==> src/rtl/parity_frame_ctrl.sv <==
// Frame-sequenced parity checker: counts received-parity mismatches per frame and in total.
// Optional: define PARITY_ABORT_EN to end a frame on its first mismatching word.
module parity_frame_ctrl #(
   parameter int N         = 4,
   parameter int FRAME_LEN = 8,
   parameter int CNT_W     = 8,
   parameter int ODD       = 0
) (
   input  logic             clk,
   input  logic             rst,
   input  logic             start,
   input  logic             clear_err,
   input  logic             in_valid,
   output logic             in_ready,
   input  logic [N-1:0]     in_data,
   input  logic             in_parity,
   output logic             busy,
   output logic             err_pulse,
   output logic             frame_done,
   output logic [CNT_W-1:0] frame_err_cnt,
   output logic [CNT_W-1:0] total_err_cnt,
   output logic             sticky_err
);

   localparam int WCW = $clog2(FRAME_LEN);
   localparam logic [WCW-1:0] LAST = WCW'(FRAME_LEN - 1);
   localparam logic [CNT_W-1:0] CNT_MAX = '1;
   localparam logic ODD_B = (ODD != 0);

   typedef enum logic [1:0] {
      IDLE,
      RUN,
      REPORT
   } state_t;

   state_t           state;
   state_t           state_nx;
   logic [WCW-1:0]   word_cnt;
   logic [WCW-1:0]   word_cnt_nx;
   logic [CNT_W-1:0] frame_err_nx;
   logic [CNT_W-1:0] total_base;
   logic [CNT_W-1:0] total_err_nx;
   logic             sticky_nx;
   logic             xfer;
   logic             mismatch;
   logic             last_word;
   logic             abort;

   assign in_ready  = (state == RUN);
   assign xfer      = in_valid & in_ready;
   assign mismatch  = xfer & (((^in_data) ^ ODD_B) != in_parity);
   assign last_word = (word_cnt == LAST);

`ifdef PARITY_ABORT_EN
   assign abort = mismatch;
`else
   assign abort = 1'b0;
`endif

   always_ff @(posedge clk) begin
      if (rst) begin
         state    <= IDLE;
         word_cnt <= '0;
      end else begin
         state    <= state_nx;
         word_cnt <= word_cnt_nx;
      end
   end

   always_comb begin
      state_nx    = state;
      word_cnt_nx = word_cnt;
      unique case (state)
         IDLE: begin
            if (start) begin
               state_nx    = RUN;
               word_cnt_nx = '0;
            end
         end
         RUN: begin
            if (xfer) begin
               word_cnt_nx = word_cnt + 1'b1;
               if (last_word || abort)
                  state_nx = REPORT;
            end
         end
         REPORT: state_nx = IDLE;
         default: state_nx = IDLE;
      endcase
   end

   // clear_err takes effect before a coincident mismatch is counted
   always_comb begin
      frame_err_nx = frame_err_cnt;
      if (state == IDLE && start)
         frame_err_nx = '0;
      else if (mismatch && frame_err_cnt != CNT_MAX)
         frame_err_nx = frame_err_cnt + 1'b1;

      total_base   = clear_err ? '0 : total_err_cnt;
      total_err_nx = total_base;
      if (mismatch && total_base != CNT_MAX)
         total_err_nx = total_base + 1'b1;

      sticky_nx = (sticky_err & ~clear_err) | mismatch;
   end

   always_ff @(posedge clk) begin
      if (rst) begin
         busy          <= 1'b0;
         err_pulse     <= 1'b0;
         frame_done    <= 1'b0;
         frame_err_cnt <= '0;
         total_err_cnt <= '0;
         sticky_err    <= 1'b0;
      end else begin
         busy          <= (state_nx != IDLE);
         err_pulse     <= mismatch;
         frame_done    <= (state_nx == REPORT);
         frame_err_cnt <= frame_err_nx;
         total_err_cnt <= total_err_nx;
         sticky_err    <= sticky_nx;
      end
   end

endmodule
==> config.mk <==
export PLATFORM = ihp-sg13g2
export DESIGN_NAME = parity_frame_ctrl
export DESIGN_NICKNAME = d
export VERILOG_FILES = /design/src/rtl/parity_frame_ctrl.sv
export SDC_FILE = /design/constraint.sdc
export NUM_CORES = 1
export LEC_CHECK = 0
export ABC_AREA = 1
export BUFFER_PORTS_ARGS = -buffer_cell sg13g2_buf_2
export CAP_MARGIN = 30
export CORE_MARGIN = 20
export CORE_UTILIZATION = 55
export CTS_BUF_LIST = sg13g2_buf_4
export DETAILED_ROUTE_END_ITERATION = 6
export MAX_ROUTING_LAYER = Metal4
export PLACE_DENSITY = 0.92
export SLEW_MARGIN = 20
export SYNTH_ARGS = -nofsm -noshare
export SYNTH_HDL_FRONTEND = slang
export SYNTH_SLANG_ARGS = --single-unit
==> constraint.sdc <==
create_clock -name clk -period 1.7 [get_ports clk]
set_input_delay 0.17 -clock clk [delete_from_list [all_inputs] [get_ports clk]]
set_output_delay 0.17 -clock clk [all_outputs]
set_load 0.05 [all_outputs]
# --- Yosys cells after proc, flatten, opt, wreduce, memory -nomap -nowiden ---
# Cells that the tools add are included.
totals:
  wordCells: 42
  out_inout_bits: 21
  reg_bits: 25
  input_bits: 10
op_classes:
  n_bitwise: 5
  n_eq_ne: 8
  n_addsub: 3
  n_mux: 9
  n_reduce_logical: 9
ops:
  columns: ["cell", "n"]
  rows:
  - ["8-bit by 1-bit adder with 8-bit output, second input constant", 2]
  - ["8-bit two-way mux", 2]
  - ["8-bit != test, second input constant", 2]
  - ["2-bit two-way mux", 3]
  - ["3-bit two-way mux", 2]
  - ["3-bit one-hot mux with 2 select lines", 1]
  - ["2-bit one-hot mux with 2 select lines", 1]
  - ["2-bit nonzero test", 2]
  - ["4-bit XOR reduction", 1]
  - ["3-bit by 1-bit adder with 3-bit output, second input constant", 1]
  - ["1-bit bitwise AND", 3]
  - ["3-bit equality test, second input constant", 1]
  - ["1-bit logical AND", 3]
  - ["3-bit AND reduction", 1]
  - ["2-bit by 1-bit equality test with 1-bit output, second input constant", 1]
  - ["2-bit equality test, second input constant", 1]
  - ["2-bit logical NOT", 1]
  - ["2-bit by 1-bit != test with 1-bit output, second input constant", 1]
  - ["2-bit != test, second input constant", 1]
  - ["2-bit OR reduction", 1]
  - ["1-bit != test", 1]
  - ["1-bit NOT", 1]
  - ["1-bit OR", 1]

# --- Depth between registers and ports, before layout ---
# Gate-level depths: netlist of run 1.
logic_depth:
  word_depth: 5
  ltp_mapped: 13
  depth_no_buf: 13

# --- Worst setup path after synthesis of run 1 ---
# Ideal clock, no wire load.
synth_path:
  path_kind: "reg-to-reg"
  from: "reg state[1]"
  to: "reg total_err_cnt[6]"
  required_time_ns: 1.582
  slack_ns: 0.382
  arrival_ns: 1.200
  path_buffers: 0
  setup_ns: 0.118
  stages_incl_launch_ff: 9
  synth_period_minus_slack_ns: 1.318
  cell_sequence: "dfrbpq_1 -> nor2_2 -> nand2_1 -> inv_2 -> nand4_1 -> nor2_2 -> nand3_1 -> nand2_1 -> nor2_1"
synth_via:
  elab_chain_len: 5
synth_rtl:
  columns: ["item", "line_no", "source"]
  rows:
  - ["start, declared", "36", "state_t state;"]
  - ["start signal, assigned", "65", "state <= state_nx;"]
  - ["2-bit by 1-bit equality test with 1-bit output", "49", "assign in_ready = (state == RUN);"]
  - ["net in_ready", "14", "output logic in_ready,"]
  - ["1-bit bitwise AND", "50", "assign xfer = in_valid & in_ready;"]
  - ["1-bit bitwise AND", "51", "assign mismatch = xfer & (((^in_data) ^ ODD_B) != in_parity);"]
  - ["1-bit logical AND", "102", "if (mismatch && total_base != CNT_MAX)"]
  - ["8-bit two-way mux", "102", null]
  - ["end signal, assigned", "121", "total_err_cnt <= total_err_nx;"]
  - ["end, declared", "21", "output logic [CNT_W-1:0] total_err_cnt,"]
# The timed path passes the listed nets, and every way through them passes these cells.
# A chain may end at the register's enable or synchronous reset.

# --- Worst setup path after layout of run 1 ---
layout_path:
  from: "reg frame_err_cnt[0]"
  to: "reg frame_err_cnt[4]"
layout_via:
  elab_chain_len: 2
  word_cells_on_any_way: 3
  cone_classes: "1 x add/sub; 1 x eq/ne; 1 x reduce/logical"
layout_rtl:
  columns: ["item", "line_no", "source"]
  rows:
  - ["start, declared", "20", "output logic [CNT_W-1:0] frame_err_cnt,"]
  - ["start signal, assigned", "120", "frame_err_cnt <= frame_err_nx;"]
  - ["parallel branches: the longest is 2 deep, another holds 8-bit by 1-bit adder with 8-bit output", null, null]
# Several ways; the timed one is not identified.

==> impl_table.tex, run 1 <==
\begin{tabular}{lr}
\hline
Metric & Value \\
\hline
\multicolumn{2}{l}{\textbf{Routing}} \\
Number of routed nets with antenna violations & 0 \\
Routed wire length & 4009 µm \\
Via density per instance & around 5.4 \\
Via count & between 1000 and 1500 \\
Number of iterations in the first detailed-routing pass & 4 \\
DRC violations left & 0 \\
Initial DRC count & 82 \\
Wire length per cell & between 15 and 20 µm \\
\multicolumn{2}{l}{\textbf{Worst setup path}} \\
CP required & between 1.5 and 2 ns \\
Delay of the slowest cell on the worst path & between 0.2 and 0.25 ns \\
Reg2reg setup slack & 0.53 ns \\
Critical path type & reg2reg \\
Crit end category & flip-flop \\
Dominant cell type by count on the critical path & nand2\_1 \\
Arrival time at the worst endpoint & 1.24 ns \\
CP Max Fanout & 4 \\
Worst flop-to-flop path startpoint & frame\_err\_cnt[0]\$\_SDFFE\_PP0P\_ \\
Kind of start point of the critical path & flip-flop \\
Slowest stage cell, crit path & dfrbpq\_1 \\
Worst flop-to-flop path endpoint & frame\_err\_cnt[4]\$\_SDFFE\_PP0P\_ \\
Cells traversed along the worst timing path & inv\_2 -> nor3\_2 -> nand2\_1 -> nor2b\_2 -> nand2\_2 -> nor2\_2 -> a21oi\_2 -> nand2\_2 -> nor2b\_2 -> nand2\_1 -> nand2\_1 -> nor2\_1 \\
Worst Reg-to-Reg Cells & 12 \\
\multicolumn{2}{l}{\textbf{CTS}} \\
TritonCTS clock tree & built \\
Clock buffer count from CTS & 5 \\
Number of hold buffers added after cts & 0 \\
H-tree levels & 2 \\
Clock input transition at the sequential cells of the worst setup and hold paths & roughly 0.04 ns \\
Root buffer cell & buf\_4 \\
Insertion delay to the later sink of the worst-skew pair & $\sim$0.19 ns \\
Post-cts sizing count & 0 \\
Deepest clock path buffer count & 2 \\
Clock sink count & 24 \\
Post-CTS Repair Setup Buffers & 0 \\
\multicolumn{2}{l}{\textbf{Yosys}} \\
Warning count from the yosys run & 1 \\
Number of flip-flops and latches in the synthesized netlist & 24 \\
Distinct cell type count of the synthesized netlist & 27 \\
Post-Syn Instances & between 100 and 150 \\
Mean instance size in the synthesized netlist & about 15 µm² \\
Cell area after technology mapping & between 2000 and 2500 µm² \\
Sequential fraction of the synthesis area & 0.5205 \\
\multicolumn{2}{l}{\textbf{Min path}} \\
Worst hold path stage count & 2 \\
Hold Path Origin & rst \\
Worst-case hold path end point & state[0]\$\_SDFF\_PP0\_ \\
Class of the tightest hold or removal check & in2reg \\
\multicolumn{2}{l}{\textbf{Cells and area}} \\
Number of filler instances in the final layout & between 150 and 200 \\
Fraction of final layout cells with drive strength greater than 1 & 0.2899 \\
Nets & around 220 \\
Synth-to-layout area growth & 22.65\% \\
Diode count & 0 \\
\multicolumn{2}{l}{\textbf{Pwr}} \\
Total leakage power & 80.72 nW \\
Pwr dens & between 300 and 400 nW/µm² \\
Overall power of the completed layout & 0.001070 W \\
Max IR drop VDD & 3.464 mV \\
\multicolumn{2}{l}{\textbf{Global routing}} \\
Sum of overflow across all layers after global routing & 0 \\
GRT Overall Usage & 0.07929 \\
Initial antenna violation count & 0 \\
Wire length of the first global-routing pass & between 6000 and 7000 µm \\
Vias in the first global route & 1116 \\
Maximum number of pins on one net before global-route repair & 9 \\
\multicolumn{2}{l}{\textbf{Place}} \\
Number of buffers added on ports & 30 \\
Minimum setup slack after placement & about 0.47 ns \\
Routability congestion estimate from global placement & between 0.6 and 0.7 \\
Final HPWL DP & about 3300 µm \\
\multicolumn{2}{l}{\textbf{Timing}} \\
Clock tree skew after final layout & between 0.002 and 0.0025 ns \\
Actual slew at the worst max-slew pin & approximately 0.22 ns \\
Fin Hold WS & 0.1317 ns \\
Rel. slew slack & 0.9132 \\
Minimum clock period & $\sim$1.2 ns \\
Upper clock frequency limit & 0.8552 GHz \\
Max-fanout violation count & 0 \\
Total negative setup slack & 0 ns \\
Smallest setup slack after layout & 0.5306 ns \\
Setup repair after global routing missed its margin & no \\
Final Setup Violations & 0 \\
Final hold violation count & 0 \\
Final count of pins violating max slew & 0 \\
Fraction of the cycle the final worst path needs & 0.6879 \\
\multicolumn{2}{l}{\textbf{Floorplan}} \\
Chip width & around 100 µm \\
Number of well taps & 0 \\
Die area & 10830 µm² \\
Top-Level Pins & 31 \\
Number of rows in the core area & 16 \\
Initial standard-cell utilization of the core & 0.5851 \\
Area inside the core boundary & between 3000 and 4000 µm² \\
Die height & approximately 100 µm \\
\multicolumn{2}{l}{\textbf{Outcome}} \\
Run status & complete, no violations \\
\multicolumn{2}{l}{\textbf{Run}} \\
Number of violations of the max-capacitance limit & 0 \\
\hline
\end{tabular}
## where the power goes
group,internal (W),switching [W],total [W]
Combinational,0.0000222,0.0000512,0.0000735
Sequential,0.000772,0.00000283,0.000775
Clock,0.000108,0.000113,0.000221
Total,0.000903,0.000167,0.00107
## cell type report
type                       count  area, µm²  area share
tie                           24      174.2     0.06287
clock buffer                   5      72.58     0.02620
timing repair buffer          31      279.4      0.1009
sequential                    24       1176      0.4244
inverter                      24      154.2     0.05566
multi-input combinational     99      914.5      0.3301
## flip-flops by register name, indices dropped and copies added, names as in the netlist
signal / count
busy: 1
sticky_err: 1
total_err_cnt: 8
word_cnt: 3
frame_err_cnt: 8
err_pulse: 1
state: 2
## synth_stat cells (all sizes together)
cell | count | area (µm²)
inv | 24 | 154.2
nor3 | 12 | 130.6
nand2 | 26 | 217.7
tiehi | 1 | 7.258
nand2b | 1 | 9.072
buf | 1 | 7.258
and2 | 1 | 9.072
o21ai | 3 | 27.22
nor2b | 5 | 52.62
a22oi | 1 | 10.85
xor2 | 2 | 29.03
nand3b | 1 | 12.70
dfrbpq | 24 | 1176
xnor2 | 1 | 14.52
a21oi | 10 | 96.16
a21o | 1 | 12.70
nand4 | 2 | 21.77
nand3 | 5 | 45.36
a221oi | 1 | 14.52
nor2 | 27 | 210.5
## worst max path at each step
stage	slack [ns]	cells past startpoint	end	startpoint
final	0.53	12	frame_err_cnt[4]$_SDFFE_PP0P_	frame_err_cnt[0]$_SDFFE_PP0P_
after global routing	0.42	10	frame_err_cnt[3]$_SDFFE_PP0P_	frame_err_cnt[0]$_SDFFE_PP0P_
after CTS	0.52	12	frame_err_cnt[4]$_SDFFE_PP0P_	frame_err_cnt[0]$_SDFFE_PP0P_
after detailed placement	0.47	11	total_err_cnt[5]$_SDFF_PP0_	in_data[2]
after global placement	0.56	10	total_err_cnt[7]$_SDFF_PP0_	clear_err
after floorplan	0.38	8	total_err_cnt[6]$_SDFF_PP0_	state[1]$_SDFF_PP0_
## per-stage QoR
stage	instances	util	instance area [µm²]
finish	207	0.7176	2771
global route	207	0.7176	2771
CTS	207	0.7176	2771
detailed placement	202	0.6988	2698
global placement	202	0.6988	2698
floorplan	172	-	2426
## kinds of logic (layout without fill, tap and decap cells)
kind of cell,count (synthesis),after routing,share of synthesized area
simple gates,80,80,0.3141
buf+inv,25,60,0.07149
flops,24,24,0.5205
compound gates,16,16,0.07147
xor+xnor,3,3,0.01928
other cells,1,24,0.003213
## placed cells by master (no fill, tap or decap), types with 3 or more instances in the layout
master and instances:
buf_2 30, nor2_2 4, tiehi 24, buf_4 5
nand2_2 8, inv_2 6, o21ai_1 3, a21oi_1 9
dfrbpq_1 24, nor3_2 3, inv_1 17, nor3_1 9
nand2_1 18, nor2b_1 3, nand3_1 5, nor2_1 23
## layer usage
layer / routed length [µm] / vias up / global-route usage
Metal1: - / 584 / -
Metal4: 216 / 0 / 0
Metal5: 0 / - / -
Metal2: 2275 / 486 / 0.1653
Metal3: 1517 / 38 / 0.07434
## worst max-delay path, delay by kind of cell, from the launching register on
family	cells	cell delay (ns)
AOI/OAI and AO/OA	1	0.11
DFF	1	0.22
buffers and inverters	1	0.06
and+or+nand+nor	10	0.65
Note: power is estimated with default switching activity, not from simulation.
==> run 2: changes to the inputs <==
==> constraint.sdc (replaced) <==
create_clock -name clk -period 1.2 [get_ports clk]
set_input_delay 0.12 -clock clk [delete_from_list [all_inputs] [get_ports clk]]
set_output_delay 0.12 -clock clk [all_outputs]
set_load 0.05 [all_outputs]
==> run 2 against run 1 <==
Effect of this change:
- hold slack got worse by 0.049 ns
- design area rose by 5.1%
- critical path depth fell by 4
- cell count rose by 7.7%
- utilization rose by 3.7 points
- routed wire length rose by 5.1%
- register-to-register slack got worse by 0.49 ns
- largest cell class unchanged
- power rose by 45%
- sequential power rose by 42%
==> impl_table.tex, run 2 (same netlist as run 1, synthesis figures left out) <==
\begin{tabular}{lr}
\hline
Metric & Value \\
\hline
\multicolumn{2}{l}{\textbf{Timing}} \\
Actual slew at the worst max-slew pin & 0.2180 ns \\
Final Setup Violations & 0 \\
Fraction of the cycle the final worst path needs & 0.9621 \\
Max-fanout violation count & 0 \\
Upper clock frequency limit & around 0.87 GHz \\
Setup repair after global routing missed its margin & yes \\
Final count of pins violating max slew & 0 \\
Minimum clock period & approximately 1.2 ns \\
Final hold violation count & 0 \\
Clock tree skew after final layout & between 0.007 and 0.008 ns \\
Rel. slew slack & 0.9131 \\
\multicolumn{2}{l}{\textbf{Global routing}} \\
Wire length of the first global-routing pass & 6444 µm \\
GRT Overall Usage & 0.07671 \\
Maximum number of pins on one net before global-route repair & 9 \\
Sum of overflow across all layers after global routing & 0 \\
Initial antenna violation count & 0 \\
Vias in the first global route & approximately 1100 \\
\multicolumn{2}{l}{\textbf{Pwr}} \\
Portion of total power attributed to combinational logic & 0.074 \\
Proportion of power drawn by the clock network & 0.217 \\
Pwr dens & 532.6 nW/µm² \\
Seq pwr share & 0.709 \\
Max IR drop VDD & 4.034 mV \\
Switching component of the power & about 0.00026 W \\
Cell Int Power & $\sim$0.0013 W \\
Switching fraction of total power & 0.1659 \\
Total leakage power & around 71 nW \\
\multicolumn{2}{l}{\textbf{Cells and area}} \\
Core utilization of the finished layout & 0.7542 \\
Commonest cells after routing, fill and taps aside & buf\_2 (30), tiehi (24), nor2\_1 (23) \\
Area taken by flip-flops and latches & 1185 µm² \\
Number of filler instances in the final layout & roughly 190 \\
Fraction of final layout cells with drive strength greater than 1 & 0.3094 \\
Nets & approximately 230 \\
Synth-to-layout area growth & 28.92\% \\
Most common cell after layout, fill and taps aside & buf\_2 \\
Largest registers ranked by flip-flop count & frame\_err\_cnt x8, total\_err\_cnt x8, word\_cnt x3 \\
Non-filler instance count after layout & 223 \\
Diode count & 0 \\
Area of combinational cells with multiple inputs & between 900 and 1000 µm² \\
\multicolumn{2}{l}{\textbf{Worst setup path}} \\
Reg2reg setup slack & approximately 0.045 ns \\
CP Max Fanout & 5 \\
Destination of the critical timing path & total\_err\_cnt[6]\$\_SDFF\_PP0\_ \\
Worst flop-to-flop path endpoint & total\_err\_cnt[6]\$\_SDFF\_PP0\_ \\
Kind of start point of the critical path & flip-flop \\
Launching element of the worst setup path & state[0]\$\_SDFF\_PP0\_ \\
Worst flop-to-flop path startpoint & state[0]\$\_SDFF\_PP0\_ \\
Crit end category & flip-flop \\
CP required & about 1.3 ns \\
Arrival time at the worst endpoint & roughly 1.2 ns \\
Worst Reg-to-Reg Cells & 8 \\
Critical path type & reg2reg \\
\multicolumn{2}{l}{\textbf{Routing}} \\
Initial DRC count & about 90 \\
DRC violations left & 0 \\
Number of iterations in the first detailed-routing pass & 4 \\
Via density per instance & a little under 5 \\
Via count & $\sim$1100 \\
Wire length per cell & around 19 µm \\
Routed wire length & roughly 4200 µm \\
Number of routed nets with antenna violations & 0 \\
\multicolumn{2}{l}{\textbf{CTS}} \\
Number of hold buffers added after cts & 0 \\
Deepest clock path buffer count & 2 \\
Insertion delay to the later sink of the worst-skew pair & between 0.15 and 0.2 ns \\
Clock sink count & 24 \\
Root buffer cell & buf\_4 \\
TritonCTS clock tree & built \\
Clock input transition at the sequential cells of the worst setup and hold paths & $\sim$0.050 ns \\
H-tree levels & 2 \\
Clock buffer count from CTS & 5 \\
\multicolumn{2}{l}{\textbf{Floorplan}} \\
Die height & 104.1 µm \\
Number of well taps & 0 \\
Initial standard-cell utilization of the core & 0.5851 \\
Die area & 10830 µm² \\
Number of rows in the core area & 16 \\
Area inside the core boundary & a little under 4000 µm² \\
Top-Level Pins & 31 \\
Chip width & between 100 and 150 µm \\
\multicolumn{2}{l}{\textbf{Run}} \\
Number of violations of the max-capacitance limit & 0 \\
\multicolumn{2}{l}{\textbf{Outcome}} \\
Run status & complete, no violations \\
\multicolumn{2}{l}{\textbf{Place}} \\
Final HPWL DP & $\sim$3300 µm \\
DP Cell Count & 202 \\
Number of buffers added on ports & 30 \\
Routability congestion estimate from global placement & around 0.63 \\
\multicolumn{2}{l}{\textbf{Min path}} \\
Class of the tightest hold or removal check & in2reg \\
\hline
\end{tabular}
## run 2: cell count changes in the layout (fill, tap and decap cells not counted), sizes merged
cell  delta
inv      +3
buf     +13
## run 2: repair_timing
action,in CTS,in global routing
setup buffers,0,13
endpoints found under the setup margin,0,10
gates resized for setup,0,6
## run 2: worst min path at each step
stage | depth (start not counted) | slack [ns] | endpoint | startpoint
final | 2 | 0.08 | busy$_SDFF_PP0_ | rst
after global routing | 2 | 0.08 | state[0]$_SDFF_PP0_ | rst
after CTS | 2 | 0.08 | busy$_SDFF_PP0_ | rst
after detailed placement | 2 | 0.28 | busy$_SDFF_PP0_ | rst
after global placement | 2 | 0.28 | state[0]$_SDFF_PP0_ | rst
after floorplan | 1 | 0.18 | total_err_cnt[1]$_SDFF_PP0_ | rst
## run 2: critical path, cell delays in order, from the launching register on
cell      delay, ns
dfrbpq_2       0.20
inv_4          0.03
nor2_2         0.09
nand2_2        0.09
inv_4          0.05
nand4_1        0.21
nor3_2         0.21
a21oi_1        0.10
nor2_1         0.06
## run 2: metrics by stage
| stage | hold WS [ns] | setup WS [ns] | total power, W | setup TNS [ns] | area [µm²] |
|---|---|---|---|---|---|
| CTS | 0.07537 | 0.06712 | 0.001548 | 0 | 2798 |
| floorplan | 0.1787 | -0.006349 | 0.001183 | -0.01182 | 2437 |
| global route | 0.08010 | -0.03371 | 0.001597 | -0.1046 | 2912 |
| global placement | 0.2763 | 0.1031 | 0.001212 | 0 | 2709 |
| finish | 0.08300 | 0.04543 | 0.001551 | 0 | 2912 |
| detailed placement | 0.2838 | 0.01422 | 0.001217 | 0 | 2709 |
## run 2: power by group through the flow
stage	Combinational [W]	Sequential (W)	Clock, W
floorplan	0.0000601	0.00112	0
global placement	0.0000993	0.00111	0
detailed placement	0.000105	0.00111	0
CTS	0.000105	0.00110	0.000345
global route	0.000128	0.00110	0.000370
finish	0.000115	0.00110	0.000336
## run 2: layout make-up
cell class                 count  area share
inverter                      24     0.05545
tie                           24     0.05981
timing repair buffer          44      0.1283
clock buffer                   5     0.02492
clock inverter                 3    0.005607
multi-input combinational     99      0.3190
sequential                    24      0.4069
## run 2: routing by layer
metal | vias to the layer above | wire, µm | GRT usage
Metal2 | 465 | 2503 | 0.1535
Metal3 | 31 | 1535 | 0.07534
Metal4 | 0 | 173 | 0.001821
Metal1 | 613 | - | -
Metal5 | - | 0 | -
==> run 3: changes to the inputs <==
--- a/config.mk
+++ b/config.mk
@@ -7,7 +7,7 @@
 export LEC_CHECK = 0
 export ABC_AREA = 1
 export BUFFER_PORTS_ARGS = -buffer_cell sg13g2_buf_2
-export CAP_MARGIN = 30
+export CAP_MARGIN = 20
 export CORE_MARGIN = 20
 export CORE_UTILIZATION = 55
 export CTS_BUF_LIST = sg13g2_buf_4
==> constraint.sdc (replaced) <==
create_clock -name clk -period 1.28 [get_ports clk]
set_input_delay 0.128 -clock clk [delete_from_list [all_inputs] [get_ports clk]]
set_output_delay 0.128 -clock clk [all_outputs]
set_load 0.05 [all_outputs]
==> run 3 against run 2 <==
Effect of this change:
- highest routed layer unchanged
- largest power group unchanged
- critical path depth grew 4
- die area is the same
- cell count shrank 5.4%
- design area shrank 3.7%
- power shrank 7.5%
- combinational power shrank 15%
- global-route usage grew 0.45 points
- hold slack gained 0.00075 ns
- setup slack gained 0.061 ns
==> impl_table.tex, run 3 (same netlist as run 1, synthesis figures left out) <==
\begin{tabular}{lr}
\hline
Metric & Value \\
\hline
\multicolumn{2}{l}{\textbf{Outcome}} \\
Run status & complete, no violations \\
\multicolumn{2}{l}{\textbf{Cells and area}} \\
Fraction of final layout cells with drive strength greater than 1 & 0.2938 \\
Commonest cells after routing, fill and taps aside & buf\_2 (30), tiehi (24), nor2\_1 (23), dfrbpq\_1 (23), inv\_1 (20) \\
Core utilization of the finished layout & 0.7260 \\
Largest registers ranked by flip-flop count & frame\_err\_cnt x8, total\_err\_cnt x8, word\_cnt x3 \\
Nets & 220 \\
Final standard cell area without fillers & 2803 µm² \\
Diode count & 0 \\
Most common cell after layout, fill and taps aside & buf\_2 \\
Synth-to-layout area growth & 24.10\% \\
\multicolumn{2}{l}{\textbf{Floorplan}} \\
Top-Level Pins & 31 \\
Number of well taps & 0 \\
Initial standard-cell utilization of the core & 0.5851 \\
Chip width & 104.1 µm \\
Die height & between 100 and 150 µm \\
Area inside the core boundary & slightly below 4000 µm² \\
Die area & 10830 µm² \\
Number of rows in the core area & 16 \\
\multicolumn{2}{l}{\textbf{Min path}} \\
Class of the tightest hold or removal check & in2reg \\
\multicolumn{2}{l}{\textbf{Routing}} \\
Number of routed nets with antenna violations & 0 \\
Number of iterations in the first detailed-routing pass & 4 \\
Metal4 WL & $\sim$250 µm \\
Via density per instance & about 5.1 \\
Metal3 routed wirelength & between 1500 and 2000 µm \\
Routed wire length & between 4000 and 5000 µm \\
DRT Metal2 WL & between 2000 and 2500 µm \\
Via count & $\sim$1100 \\
Wire length per cell & a little under 20 µm \\
Initial DRC count & around 100 \\
DRC violations left & 0 \\
\multicolumn{2}{l}{\textbf{Place}} \\
Minimum setup slack after placement & 0.03508 ns \\
Final HPWL DP & 3406 µm \\
Number of buffers added on ports & 30 \\
Routability congestion estimate from global placement & $\sim$0.63 \\
Placed instance area & around 2700 µm² \\
\multicolumn{2}{l}{\textbf{Worst setup path}} \\
Delay of the slowest cell on the worst path & 0.21 ns \\
Critical path type & reg2reg \\
Delay-heaviest family, CP & simple AND/OR/NAND/NOR gates \\
Critical path buffer and inverter count & 1 \\
Cells traversed along the worst timing path & inv\_2 -> nor3\_2 -> nand2\_1 -> nor2b\_2 -> nand2\_2 -> nor2\_2 -> a21oi\_2 -> nand2\_2 -> nor2b\_2 -> nand2\_1 -> nand2\_1 -> nor2\_1 \\
Arrival time at the worst endpoint & roughly 1.3 ns \\
Kind of start point of the critical path & flip-flop \\
CP Max Fanout & 4 \\
CP required & approximately 1.4 ns \\
Slowest stage cell, crit path & dfrbpq\_1 \\
Dominant cell type by count on the critical path & nand2\_1 \\
Crit end category & flip-flop \\
\multicolumn{2}{l}{\textbf{CTS}} \\
Number of hold buffers added after cts & 0 \\
Clock sink count & 24 \\
Deepest clock path buffer count & 2 \\
Post-CTS Repair Setup Buffers & 0 \\
Clock buffer count from CTS & 5 \\
Insertion delay to the later sink of the worst-skew pair & 0.19 ns \\
Clock input transition at the sequential cells of the worst setup and hold paths & 0.05 ns \\
H-tree levels & 2 \\
Root buffer cell & buf\_4 \\
Post-cts sizing count & 0 \\
TritonCTS clock tree & built \\
\multicolumn{2}{l}{\textbf{Global routing}} \\
GRT Overall Usage & 0.08119 \\
Vias in the first global route & about 1100 \\
Maximum number of pins on one net before global-route repair & 9 \\
Initial antenna violation count & 0 \\
Wire length of the first global-routing pass & just under 7000 µm \\
Sum of overflow across all layers after global routing & 0 \\
\multicolumn{2}{l}{\textbf{Timing}} \\
Setup repair after global routing missed its margin & no \\
Smallest setup slack after layout & about 0.11 ns \\
Rel. slew slack & 0.9319 \\
Clock tree skew after final layout & 0.004691 ns \\
Fraction of the cycle the final worst path needs & 0.9170 \\
Final count of pins violating max slew & 0 \\
Minimum clock period & $\sim$1.2 ns \\
Actual slew at the worst max-slew pin & around 0.17 ns \\
Final Setup Violations & 0 \\
Final hold violation count & 0 \\
Total negative setup slack & 0 ns \\
Max-fanout violation count & 0 \\
Upper clock frequency limit & between 0.8 and 0.9 GHz \\
\multicolumn{2}{l}{\textbf{Pwr}} \\
Total leakage power & 80.44 nW \\
Pwr dens & 511.7 nW/µm² \\
Max IR drop VDD & between 7 and 8 mV \\
\multicolumn{2}{l}{\textbf{Run}} \\
Number of violations of the max-capacitance limit & 0 \\
\hline
\end{tabular}
## run 3: cell type report
cell class	count	area, µm²
Sequential cell	24	1178
Clock buffer	5	72.58
Multi-Input combinational cell	99	914.5
Tie cell	24	174.2
Clock inverter	3	16.33
Fill cell	177	1058
Timing Repair Buffer	32	293.9
Inverter	24	154.2
## run 3: layer usage
| layer | share of wire | vias up | track usage |
|---|---|---|---|
| Metal2 | 0.57 | 450 | 0.1603 |
| Metal4 | 0.060 | 0 | 0.008652 |
| Metal5 | 0 | - | - |
| Metal3 | 0.37 | 40 | 0.07635 |
| Metal1 | - | 590 | - |
## run 3: path summary, 6_finish.rpt
path	from	end	slack, ns	cells after the start
hold / removal	rst	busy$_SDFF_PP0_	0.08	2
setup reg to reg	frame_err_cnt[0]$_SDFFE_PP0P_	frame_err_cnt[4]$_SDFFE_PP0P_	0.11	12
setup / recovery	frame_err_cnt[0]$_SDFFE_PP0P_	frame_err_cnt[4]$_SDFFE_PP0P_	0.11	12
hold reg to reg	sticky_err$_SDFF_PP0_	sticky_err$_SDFF_PP0_	0.32	2
## run 3: per-stage QoR
stage | instances | hold WS, ns | total power [W]
after floorplan | 172 | 0.1867 | 0.001108
after global placement | 202 | 0.2862 | 0.001135
after detailed placement | 202 | 0.2892 | 0.001140
after CTS | 210 | 0.07967 | 0.001444
after global routing | 211 | 0.07878 | 0.001483
final | 211 | 0.08375 | 0.001434
## run 3: where the power goes
| group | total, W | switching, W | internal [W] |
|---|---|---|---|
| Sequential | 0.00103 | 0.00000391 | 0.00103 |
| Combinational | 0.0000981 | 0.0000683 | 0.0000298 |
| Clock | 0.000307 | 0.000156 | 0.000151 |
| Total | 0.00143 | 0.000228 | 0.00121 |
